<file path="config.mk">
export PLATFORM = asap7
export DESIGN_NAME = countdown_nounder_flat
export DESIGN_NICKNAME = d
export VERILOG_FILES = /design/src/rtl/countdown_nounder_if.sv /design/src/rtl/countdown_nounder.sv /design/src/flat_wrapper.sv
export SDC_FILE = /design/constraint.sdc
export NUM_CORES = 1
export LEC_CHECK = 0
export BUFFER_PORTS_ARGS = -buffer_cell BUFx2_ASAP7_75t_R
export CAP_MARGIN = 5
export CORE_ASPECT_RATIO = 0.9
export CORE_MARGIN = 1.2
export CORE_UTILIZATION = 52
export CORNER = TC
export CTS_CLUSTER_SIZE = 24
export DETAILED_ROUTE_END_ITERATION = 10
export GPL_TIMING_DRIVEN = 1
export PLACE_DENSITY_LB_ADDON = 0.08
export REMOVE_ABC_BUFFERS = 1
export SLEW_MARGIN = 20
export SYNTH_ARGS = -nofsm -noshare
export SYNTH_HDL_FRONTEND = slang
export SYNTH_SLANG_ARGS = --single-unit
</file>
<file path="constraint.sdc">
# times in ps, capacitances in fF
create_clock -name clk -period 350 [get_ports clk]
set_clock_uncertainty 15 [all_clocks]
set_input_delay 87.5 -clock clk [delete_from_list [all_inputs] [get_ports clk]]
set_output_delay 87.5 -clock clk [all_outputs]
set_load 2 [all_outputs]
</file>
<file path="src/rtl/countdown_nounder_if.sv">
// Bus bundle for countdown_nounder: load/enable controls in, count and
// status flags out. clk/rst stay plain ports on the module.
interface countdown_nounder_if #(
  parameter int WIDTH = 8
);
  logic             load;
  logic [WIDTH-1:0] load_val;
  logic             enable;
  logic [WIDTH-1:0] out;
  logic             zero;
  logic             busy;
  logic             done_pulse;

  modport master (
    output load, load_val, enable,
    input  out, zero, busy, done_pulse
  );

  modport slave (
    input  load, load_val, enable,
    output out, zero, busy, done_pulse
  );
endinterface

</file>
<file path="src/rtl/countdown_nounder.sv">
// countdown_nounder: loadable saturating down-counter with a one-cycle
// done pulse when the count first reaches zero. IDLE/RUN/DONE FSM.
// Optional macro AUTO_RELOAD_EN: on reaching the terminal count the counter
// reloads its last load value and keeps running (periodic tick) instead of
// parking in DONE at zero.
module countdown_nounder #(
  parameter int WIDTH = 8
) (
  input  logic              clk,
  input  logic              rst,
  countdown_nounder_if.slave cnt_if
);

  typedef enum logic [1:0] {S_IDLE, S_RUN, S_DONE} state_t;

  localparam logic [WIDTH-1:0] ONE = WIDTH'(1);

  state_t           state_q, state_d;
  logic [WIDTH-1:0] out_q, out_d;
  logic             done_q, done_d;
`ifdef AUTO_RELOAD_EN
  logic [WIDTH-1:0] reload_q, reload_d;
`endif

  // Next state: load beats enable; decrement only while RUN. Terminal count
  // is detected at out==1 so the pulse lands in the cycle out reads 0
  // (or reads the reload value in auto-reload mode).
  always_comb begin
    state_d = state_q;
    out_d   = out_q;
    done_d  = 1'b0;
`ifdef AUTO_RELOAD_EN
    reload_d = reload_q;
`endif
    if (cnt_if.load) begin
      out_d   = cnt_if.load_val;
`ifdef AUTO_RELOAD_EN
      reload_d = cnt_if.load_val;
`endif
      state_d = (cnt_if.load_val != '0) ? S_RUN : S_IDLE;
    end else begin
      case (state_q)
        S_RUN: begin
          if (cnt_if.enable) begin
            if (out_q == ONE) begin
              done_d = 1'b1;
`ifdef AUTO_RELOAD_EN
              out_d  = reload_q;
`else
              out_d   = '0;
              state_d = S_DONE;
`endif
            end else begin
              out_d = out_q - ONE;
            end
          end
        end
        // DONE and IDLE both sit at zero; enable cannot underflow them.
        S_DONE:  out_d = '0;
        default: out_d = '0;
      endcase
    end
  end

  // State and output registers with synchronous reset.
  always_ff @(posedge clk) begin
    if (rst) begin
      state_q  <= S_IDLE;
      out_q    <= '0;
      done_q   <= 1'b0;
`ifdef AUTO_RELOAD_EN
      reload_q <= '0;
`endif
    end else begin
      state_q  <= state_d;
      out_q    <= out_d;
      done_q   <= done_d;
`ifdef AUTO_RELOAD_EN
      reload_q <= reload_d;
`endif
    end
  end

  assign cnt_if.out        = out_q;
  assign cnt_if.zero       = (out_q == '0);
  assign cnt_if.busy       = (state_q == S_RUN);
  assign cnt_if.done_pulse = done_q;

endmodule
</file>
<file path="src/flat_wrapper.sv">
// flat-port wrapper written by rule: the top's interface ports become plain ports
module countdown_nounder_flat 
#(
  parameter int WIDTH = 8
)
  (clk, rst, cnt_if_load, cnt_if_load_val, cnt_if_enable, cnt_if_out, cnt_if_zero, cnt_if_busy, cnt_if_done_pulse);
  countdown_nounder_if #(.WIDTH(WIDTH)) cnt_if_i ();
  input  logic clk;
  input  logic rst;
  input wire logic [$bits(cnt_if_i.load)-1:0] cnt_if_load;
  input wire logic [$bits(cnt_if_i.load_val)-1:0] cnt_if_load_val;
  input wire logic [$bits(cnt_if_i.enable)-1:0] cnt_if_enable;
  output wire logic [$bits(cnt_if_i.out)-1:0] cnt_if_out;
  output wire logic [$bits(cnt_if_i.zero)-1:0] cnt_if_zero;
  output wire logic [$bits(cnt_if_i.busy)-1:0] cnt_if_busy;
  output wire logic [$bits(cnt_if_i.done_pulse)-1:0] cnt_if_done_pulse;
  assign cnt_if_i.load = cnt_if_load;
  assign cnt_if_i.load_val = cnt_if_load_val;
  assign cnt_if_i.enable = cnt_if_enable;
  assign cnt_if_out = cnt_if_i.out;
  assign cnt_if_zero = cnt_if_i.zero;
  assign cnt_if_busy = cnt_if_i.busy;
  assign cnt_if_done_pulse = cnt_if_i.done_pulse;
  countdown_nounder #(.WIDTH(WIDTH)) u_core (.clk(clk), .rst(rst), .cnt_if(cnt_if_i));
endmodule
</file>
# Word level (Yosys, flattened, before mapping)
# Cells that the tools add are included.
# Widths: inputs -> output; s select.
# totals
ff_bits	11
# op_classes
addsub	1
eq_ne	3
n_mux	10
n_bitwise	2
n_reduce_logical	7
# ops
operator	count
$mux 8	4
$eq 8x1->1 const B	1
$logic_not 8->1	1
$mux 2	4
$reduce_bool 8->1	1
$sub 8x1->8 const B	1
$reduce_bool 2->1	3
$reduce_or 4->1	1
$ne 3x3->1 const B	1
$reduce_and 3->1	1
$eq 2x1->1 const B	1
$mux 1	2
$not 1->1	2

# Logic depth before layout (Yosys ltp)
# Gate-level depths: netlist (run 1).
# logic_depth
word_depth	5
mapped_depth	5
mapped_depth_nobuf	4

# Least setup slack after synthesis (run 1)
# No wires, ideal clock.
# synth_path
path_type	reg2out
from	register u_core.out_q[5], in the netlist u_core.cnt_if.out[5]
to	output cnt_if_zero
arrival_time_ps	156.6
t_required_ps	247.5
slack_ps	90.9
path_stages_with_launch	3
path_cell_list	DFFHQNx1 AND5x1 AND4x2
# synth_via
elab_chain_len	1
# synth_lines
element	line	source
from (decl)	countdown_nounder.sv:19	logic [WIDTH-1:0] out_q, out_d;
from (signal assigned)	countdown_nounder.sv:76	out_q <= out_d;
$logic_not 8->1	countdown_nounder.sv:85	assign cnt_if.zero = (out_q == '0);
to (decl)	flat_wrapper.sv:14	output wire logic [$bits(cnt_if_i.zero)-1:0] cnt_if_zero;
# No other way between the ends.

# Worst setup path after layout (run 1)
# Same ends and word-level chain as after synthesis.

==> results by group, run 1 <==
Place
  – Detailed Place HPWL: 167 µm
  – # port buffers: 22
  – GPL Wtd Cong: 0.484
  – DP Area: 12.5 µm²
  – Setup Slack @ Placement: 67.7 ps

Clock network
  – Clk Tree Root Cell: BUFx2
  – Postcts setup bufs: 0
  – Clk slew on worst S/H paths: 21 ps
  – Clock tree buffer depth: 2
  – # clock sinks: 11
  – Resize count post-CTS: 0
  – CTS Buf Count: 3
  – CTS hold repair buffers: 0
  – Skew-Pair Late Insertion Delay: 40 ps
  – CTS tree: done
  – H-tree Lvls: 1

Run
  – Max cap viols: 0

Drt
  – Top sig layer: M5
  – M3 WL: 92 µm
  – Starting DRT DRC Count: 17
  – M4 WL post-DR: 19 µm
  – WL per Instance: 1.46 µm
  – Routed wire length: 204 µm
  – Total number of vias: 852
  – # DRC: 0
  – Drt pass-1 iters: 2
  – M2 WL: 79 µm
  – Final ANT Viol Nets: 0
  – Vias per cell: 6.09

Timing
  – Worst Setup Slack, final: 21.7 ps
  – Hold Vio Cnt, Final: 0
  – Final Critical Period: 328 ps
  – Slew HR: 77.8%
  – Final worst path period share: 93.8%
  – Final-report max-slew violation count: 0
  – Final TNS setup: 0 ps
  – F_max: 3050 MHz
  – RSZ-0062 raised after global routing: no
  – Worst-Margin Slew: 71.1 ps
  – Final setup viols: 0

Setup path
  – R2R Path End: u_core.cnt_if.out[5]
  – CP Capture Point: cnt_if_zero
  – CP cell instances: AND5x1, AND4x2, BUFx2
  – Crit path largest cell delay: 72 ps
  – Worst R2R Setup Slack: 103 ps
  – R2R Path Start: u_core.cnt_if.out[1]
  – CP Class: reg2out
  – CP Max Fanout: 6
  – Required time of the worst setup path: 248 ps
  – CP endpoint kind: output pin
  – Arr. time, crit path: 226 ps
  – Slowest CP cell: DFFHQNx1
  – Critical path origin: u_core.cnt_if.out[5]
  – Reg2reg path depth: 4
  – Critical Path Start Type: register

Yosys
  – Ys async rst share: 0%
  – Average size of a mapped cell: 0.119 µm²
  – Main synth FF type: DFFHQNx1
  – Cell count after synthesis: 87
  – Flops & latches, synth: 11
  – Post-synthesis sequential area ratio: 31.0%
  – Synthesized cell area: 10.4 µm²
  – Syn. warnings: 1
  – Post-synth cell types: 28

Layout
  – Multi-input logic area: 6.15 µm²
  – Post-layout util: 68.2%
  – Reg area: 3.21 µm²
  – Most frequent cells in the layout: BUFx2 (26), INVx1 (16), DFFHQNx1 (11)
  – ANT cells: 0
  – Share of cells above drive strength 1: 40.0%
  – Nets: 123
  – Final instance area: 12.8 µm²
  – # fillers: 124
  – Area Growth Syn to Fin: 23.9%
  – Commonest non-fill, non-tap cell in the layout: BUFx2

Floorplanning
  – Core Box Area: 18.8 µm²
  – Initial Utilization: 55.0%
  – IO Pins: 23
  – Height of the chip: 6.63 µm
  – Rows: 15
  – Die width: 7.10 µm
  – Full die area: 47.1 µm²

Global route
  – All-Layer GR Usage: 5.76%
  – First-pass GRT wire length: 338 µm
  – Vias in the first global route: 810
  – Total grt overflow: 0
  – Largest net degree at the start of global routing: 15

Power
  – Pwr Total: 96.2 µW
  – VDD IR max: 0.00311 V
  – Leakage power: 10.1 nW
  – Power per cell area: 7500 nW/µm²

Outcome
  – Outcome: complete, no violations

Min path
  – Hold Crit Class: in2reg
## per-stage QoR
stage | instances | hold slack (ps)
2_1_floorplan | 84 | 46.4
3_3_place_gp | 136 | 52.4
3_5_place_dp | 136 | 52.6
4_1_cts | 140 | 46.9
5_1_grt | 140 | 46.9
6_report | 140 | 47.4
## where the power goes
group          switching (mW)  total, mW  internal, mW  leakage [nW]
sequential            0.00316     0.0429        0.0398          2.46
combinational          0.0138     0.0292        0.0154          7.35
clock                  0.0126     0.0242        0.0116         0.273
## sequential cells by signal, indices dropped and copies added (netlist names)
name / flops
u_core.cnt_if.done_pulse: 1
u_core.cnt_if.out: 8
u_core.state_q: 2
## worst min path at each step
stage	from	end	slack, ps	depth (start not counted)
3_5_place_dp	u_core.cnt_if.out[7]	u_core.cnt_if.out[7]	53	1
2_1_floorplan	u_core.cnt_if.out[7]	u_core.cnt_if.out[7]	46	1
5_1_grt	rst	u_core.cnt_if.out[7]	47	2
4_1_cts	rst	u_core.cnt_if.out[7]	47	2
6_report	rst	u_core.cnt_if.out[7]	47	2
3_3_place_gp	u_core.cnt_if.out[7]	u_core.cnt_if.out[7]	52	1
## Yosys cell counts, types with 2 or more instances
cell type | n | area [µm²]
INVx1 | 16 | 0.700
DFFHQNx1 | 11 | 3.21
AND2x2 | 8 | 0.700
AND3x1 | 8 | 0.700
AO21x1 | 7 | 0.612
AND4x2 | 3 | 0.350
AND5x1 | 3 | 0.350
AO32x1 | 3 | 0.350
OAI22x1 | 3 | 0.437
AOI21x1 | 2 | 0.233
BUFx2 | 2 | 0.146
NAND2x1 | 2 | 0.175
NOR2x1 | 2 | 0.175
OA21x2 | 2 | 0.204
OR4x1 | 2 | 0.204
## area by class of cell
type / instances / share of cell area (%)
repair buffers: 22 / 12.5
clock buffers: 4 / 2.27
flip-flops and latches: 11 / 25.0
multi-input cells: 57 / 48.0
inverters: 16 / 5.45
well taps: 30 / 6.82
## kinds of logic (layout without fill, tap and decap cells)
kind of cell | after synthesis | after routing | synth area share (%)
AND/OR/NAND/NOR | 32 | 32 | 29.4
flip-flops | 11 | 11 | 31.0
XOR/XNOR | 2 | 2 | 3.24
buffers and inverters | 19 | 42 | 9.58
AO/OA/AOI/OAI | 23 | 23 | 26.8
## worst max-delay path, delay by kind of cell, from the launching register on
family	cells	cell delay [ps]
buffers and inverters	1	22
DFF	1	72
and+or+nand+nor	2	91
## layer usage
metal,vias to the layer above,global-route usage [%]
M7,-,0
M5,0,3.20
M6,0,0
M3,51,10.7
M2,425,12.0
M4,18,2.40
M1,358,-
Note: power is estimated with default switching activity, not from simulation.
==> run 2, diff against run 1 <==
--- a/config.mk
+++ b/config.mk
@@ -15,7 +15,6 @@
 export DETAILED_ROUTE_END_ITERATION = 10
 export GPL_TIMING_DRIVEN = 1
 export PLACE_DENSITY_LB_ADDON = 0.08
-export REMOVE_ABC_BUFFERS = 1
 export SLEW_MARGIN = 20
 export SYNTH_ARGS = -nofsm -noshare
 export SYNTH_HDL_FRONTEND = slang
==> results by group, run 2 (same netlist as run 1, synthesis figures left out) <==
Timing
  – RSZ-0062 raised after global routing: no
  – Final setup viols: 0
  – F_max: 3030 MHz
  – Hold Vio Cnt, Final: 0
  – Worst-Margin Slew: 72.0 ps
  – Final Critical Period: 329 ps
  – Slew HR: 77.5%
  – Final TNS setup: 0 ps
  – Final-report max-slew violation count: 0
  – Final worst path period share: 94.1%

Clock network
  – Clk Tree Root Cell: BUFx2
  – Clk slew on worst S/H paths: 23 ps
  – Skew-Pair Late Insertion Delay: 40 ps
  – CTS Buf Count: 3
  – Resize count post-CTS: 0
  – H-tree Lvls: 1
  – CTS tree: done
  – Postcts setup bufs: 0
  – # clock sinks: 11
  – CTS hold repair buffers: 0
  – Clock tree buffer depth: 2

Setup path
  – Crit path largest cell delay: 72 ps
  – CP Class: reg2out
  – Buf/Inv on CP: 1
  – CP Max Fanout: 6
  – Required time of the worst setup path: 248 ps
  – CP endpoint kind: output pin
  – Arr. time, crit path: 227 ps
  – CP cell instances: AND5x1, AND4x2, BUFx2
  – Slowest CP cell: DFFHQNx1
  – Critical Path Start Type: register
  – Crit path max-delay family: simple AND/OR/NAND/NOR gates

Drt
  – Total number of vias: 919
  – Drt pass-1 iters: 2
  – WL per Instance: 1.58 µm
  – Routed wire length: 221 µm
  – Starting DRT DRC Count: 19
  – # DRC: 0
  – Vias per cell: 6.56
  – Final ANT Viol Nets: 0

Outcome
  – Outcome: complete, no violations

Layout
  – Commonest non-fill, non-tap cell in the layout: BUFx2
  – Nets: 123
  – Share of cells above drive strength 1: 40.0%
  – Most frequent cells in the layout: BUFx2 (26), INVx1 (16), DFFHQNx1 (11)
  – Max reg flops: 8
  – Area Growth Syn to Fin: 23.9%
  – # fillers: 110
  – Final instance area: 12.8 µm²
  – ANT cells: 0

Place
  – # port buffers: 22
  – Detailed Place HPWL: 173 µm
  – GPL Wtd Cong: 0.490
  – DP Area: 12.5 µm²

Floorplanning
  – Die width: 7.10 µm
  – Height of the chip: 6.63 µm
  – Core Box Area: 18.8 µm²
  – Full die area: 47.1 µm²
  – IO Pins: 23
  – Initial Utilization: 55.0%
  – Rows: 15

Yosys
  – Syn_nets: 99

Power
  – VDD IR max: 0.00335 V
  – Net Sw Frac: 31.3%
  – Sequential Power Share: 44.2%
  – Internal power: 66.7 µW
  – Comb power frac: 30.5%
  – Net Switching: 30.3 µW
  – Leakage power: 10.1 nW
  – Clock power frac: 25.3%
  – Power per cell area: 7560 nW/µm²

Global route
  – First-pass GRT wire length: 344 µm
  – Largest net degree at the start of global routing: 15
  – All-Layer GR Usage: 5.66%
  – Total grt overflow: 0
  – Vias in the first global route: 829

Min path
  – Hold Crit Class: in2reg

Run
  – Max cap viols: 0
==> run 2: cell counts in the layout (fill, tap and decap cells not counted) <==
Identical to the previous run, type by type.
==> run 2: area by class of cell <==
cell class / count / area [µm²] / area share [%]
multi-input cells: 57 / 6.15 / 48.0
inverters: 16 / 0.700 / 5.45
repair buffers: 22 / 1.60 / 12.5
well taps: 30 / 0.875 / 6.82
flip-flops and latches: 11 / 3.21 / 25.0
clock buffers: 4 / 0.292 / 2.27
==> run 2: metrics by stage <==
stage	std cells	hold slack [ps]	utilization, %	setup WS [ps]	total power [mW]
final	140	47.7	68.2	20.5	0.0970
after global routing	140	49.8	68.2	14.6	0.0998
after CTS	140	47.8	68.2	21.1	0.0969
after detailed placement	136	53.0	66.7	67.6	0.0737
after global placement	136	52.1	66.7	69.4	0.0736
after floorplan	87	46.4	-	90.9	0.0665
==> run 2: power by group through the flow <==
stage	Clock, mW	Sequential (mW)	Combinational, mW
final	0.0245	0.0429	0.0296
after global routing	0.0259	0.0430	0.0309
after CTS	0.0245	0.0429	0.0295
after detailed placement	0	0.0444	0.0294
after global placement	0	0.0443	0.0293
after floorplan	0	0.0435	0.0230
==> run 2: worst paths after layout <==
check,from,endpoint,slack (ps),cells after the start
setup / recovery,u_core.cnt_if.out[5],cnt_if_zero,21,3
hold / removal,rst,u_core.cnt_if.out[7],48,2
setup reg to reg,u_core.cnt_if.out[1],u_core.cnt_if.out[5],101,4
hold reg to reg,u_core.cnt_if.out[7],u_core.cnt_if.out[7],55,1
==> run 2: metal layers <==
layer | GRT usage (%) | wire [µm]
M3 | 11.2 | 107
M5 | 1.60 | 9
M2 | 12.6 | 86
M7 | 0 | 0
M4 | 2.05 | 17
M6 | 0 | 0
==> run 2: worst register-to-register path: stages (launching register included) <==
cell	delay, ps
DFFHQNx1	82
AND4x2	56
AND3x1	33
XNOR2x1	23
AO32x2	31
==> run 3, diff against run 2 <==
--- a/config.mk
+++ b/config.mk
@@ -7,9 +7,11 @@
 export LEC_CHECK = 0
 export BUFFER_PORTS_ARGS = -buffer_cell BUFx2_ASAP7_75t_R
 export CAP_MARGIN = 5
+export CELL_PAD_IN_SITES_DETAIL_PLACEMENT = 0
+export CELL_PAD_IN_SITES_GLOBAL_PLACEMENT = 1
 export CORE_ASPECT_RATIO = 0.9
 export CORE_MARGIN = 1.2
-export CORE_UTILIZATION = 52
+export CORE_UTILIZATION = 42
 export CORNER = TC
 export CTS_CLUSTER_SIZE = 24
 export DETAILED_ROUTE_END_ITERATION = 10
==> results by group, run 3 (same netlist as run 1, synthesis figures left out) <==
Outcome
  – Outcome: complete, no violations

Layout
  – Most frequent cells in the layout: BUFx2 (26), INVx1 (16), DFFHQNx1 (11)
  – # fillers: 145
  – Nets: 123
  – ANT cells: 0
  – Share of cells above drive strength 1: 40.0%
  – Reg area: 3.21 µm²
  – Area Growth Syn to Fin: 24.5%
  – Post-route insts no fill: 142
  – Multi-input logic area: 6.15 µm²
  – Max reg flops: 8
  – Commonest non-fill, non-tap cell in the layout: BUFx2

Timing
  – Final TNS setup: 0 ps
  – Slew HR: 77.8%
  – Final setup viols: 0
  – Final-report max-slew violation count: 0
  – Final Critical Period: 331 ps
  – Hold Vio Cnt, Final: 0
  – RSZ-0062 raised after global routing: no
  – Worst Setup Slack, final: 18.7 ps
  – Worst-Margin Slew: 71.1 ps
  – F_max: 3020 MHz
  – Final worst path period share: 94.6%
  – Min Hold Slack: 46.4 ps

Drt
  – Vias per cell: 5.94
  – Final ANT Viol Nets: 0
  – # DRC: 0
  – WL per Instance: 1.52 µm
  – Total number of vias: 843
  – Drt pass-1 iters: 2
  – Routed wire length: 216 µm
  – Starting DRT DRC Count: 7

Global route
  – Total grt overflow: 0
  – All-Layer GR Usage: 5.29%
  – Largest net degree at the start of global routing: 15
  – First-pass GRT wire length: 361 µm
  – Vias in the first global route: 867

Yosys
  – Syn_nets: 99

Power
  – VDD IR max: 0.00309 V
  – Pwr Total: 96.2 µW
  – Comb power frac: 30.4%
  – Power per cell area: 7470 nW/µm²
  – Leakage power: 10.1 nW
  – Clock power frac: 24.9%
  – Internal power: 66.7 µW
  – Net Sw Frac: 30.7%
  – Sequential Power Share: 44.6%
  – Net Switching: 29.5 µW

Run
  – Max cap viols: 0

Clock network
  – # clock sinks: 11
  – Clock tree buffer depth: 2
  – CTS hold repair buffers: 0
  – Resize count post-CTS: 0
  – CTS Buf Count: 3
  – Clk Tree Root Cell: BUFx2
  – CTS tree: done
  – Clk slew on worst S/H paths: 20 ps
  – H-tree Lvls: 1
  – Postcts setup bufs: 0
  – Skew-Pair Late Insertion Delay: 40 ps

Floorplanning
  – IO Pins: 23
  – Core Box Area: 22.4 µm²
  – Initial Utilization: 46.2%
  – Rows: 16
  – Height of the chip: 7.11 µm
  – Die width: 7.63 µm
  – Full die area: 54.3 µm²

Place
  – GPL Wtd Cong: 0.467
  – Setup Slack @ Placement: 67.5 ps
  – # port buffers: 22
  – Detailed Place HPWL: 174 µm
  – Dpl cells: 138

Min path
  – Hold Crit Class: in2reg

Setup path
  – Crit path largest cell delay: 73 ps
  – CP cell instances: AND5x1, AND4x2, BUFx2
  – Slowest CP cell: DFFHQNx1
  – Critical Path Start Type: register
  – CP Max Fanout: 6
  – Arr. time, crit path: 229 ps
  – Required time of the worst setup path: 248 ps
  – CP Class: reg2out
  – CP endpoint kind: output pin
  – Crit path max-delay family: simple AND/OR/NAND/NOR gates
  – Buf/Inv on CP: 1
==> run 3: cell counts in the layout (fill, tap and decap cells not counted) <==
Identical to the previous run, type by type.
==> run 3: layer usage <==
layer	global-route usage, %	vias to the layer above	routed length [µm]
M7	0	-	0
M6	0	0	0
M5	2.92	0	16
M4	2.98	16	18
M3	9.54	46	96
M2	10.6	424	85
M1	-	357	-
==> run 3: power groups by stage <==
stage / registers [mW] / clock network (mW) / logic (mW)
after global placement: 0.0444 / 0 / 0.0294
after CTS: 0.0429 / 0.0243 / 0.0295
final: 0.0430 / 0.0240 / 0.0293
after global routing: 0.0432 / 0.0257 / 0.0310
after floorplan: 0.0435 / 0 / 0.0230
after detailed placement: 0.0444 / 0 / 0.0293
==> run 3: worst register-to-register path: cells and delay by family, from the launching register on <==
family	cells	stage delay, ps
and+or+nand+nor	2	87
xor gates and xnor gates	1	23
DFF	1	82
AOI/OAI and AO/OA	1	31
==> run 3: final timing paths <==
check	from	to	slack [ps]	depth (start not counted)
min reg2reg	u_core.cnt_if.out[7]	u_core.cnt_if.out[7]	51	1
max reg2reg	u_core.cnt_if.out[1]	u_core.cnt_if.out[5]	101	4
max	u_core.cnt_if.out[5]	cnt_if_zero	19	3
min	rst	u_core.cnt_if.out[7]	46	2
==> run 3: layout make-up <==
cell class	count	share of cell area [%]
Sequential cell	11	24.9
Clock buffer	4	2.26
Inverter	16	5.43
Timing Repair Buffer	22	12.4
Multi-Input combinational cell	57	47.7
Tap cell	32	7.24
==> run 3: through the flow <==
step | utilization (%) | instance area (µm²)
final | 57.6 | 12.9
after global routing | 57.6 | 12.9
after CTS | 57.6 | 12.9
after detailed placement | 56.3 | 12.6
after global placement | 56.3 | 12.6
after floorplan | - | 10.4
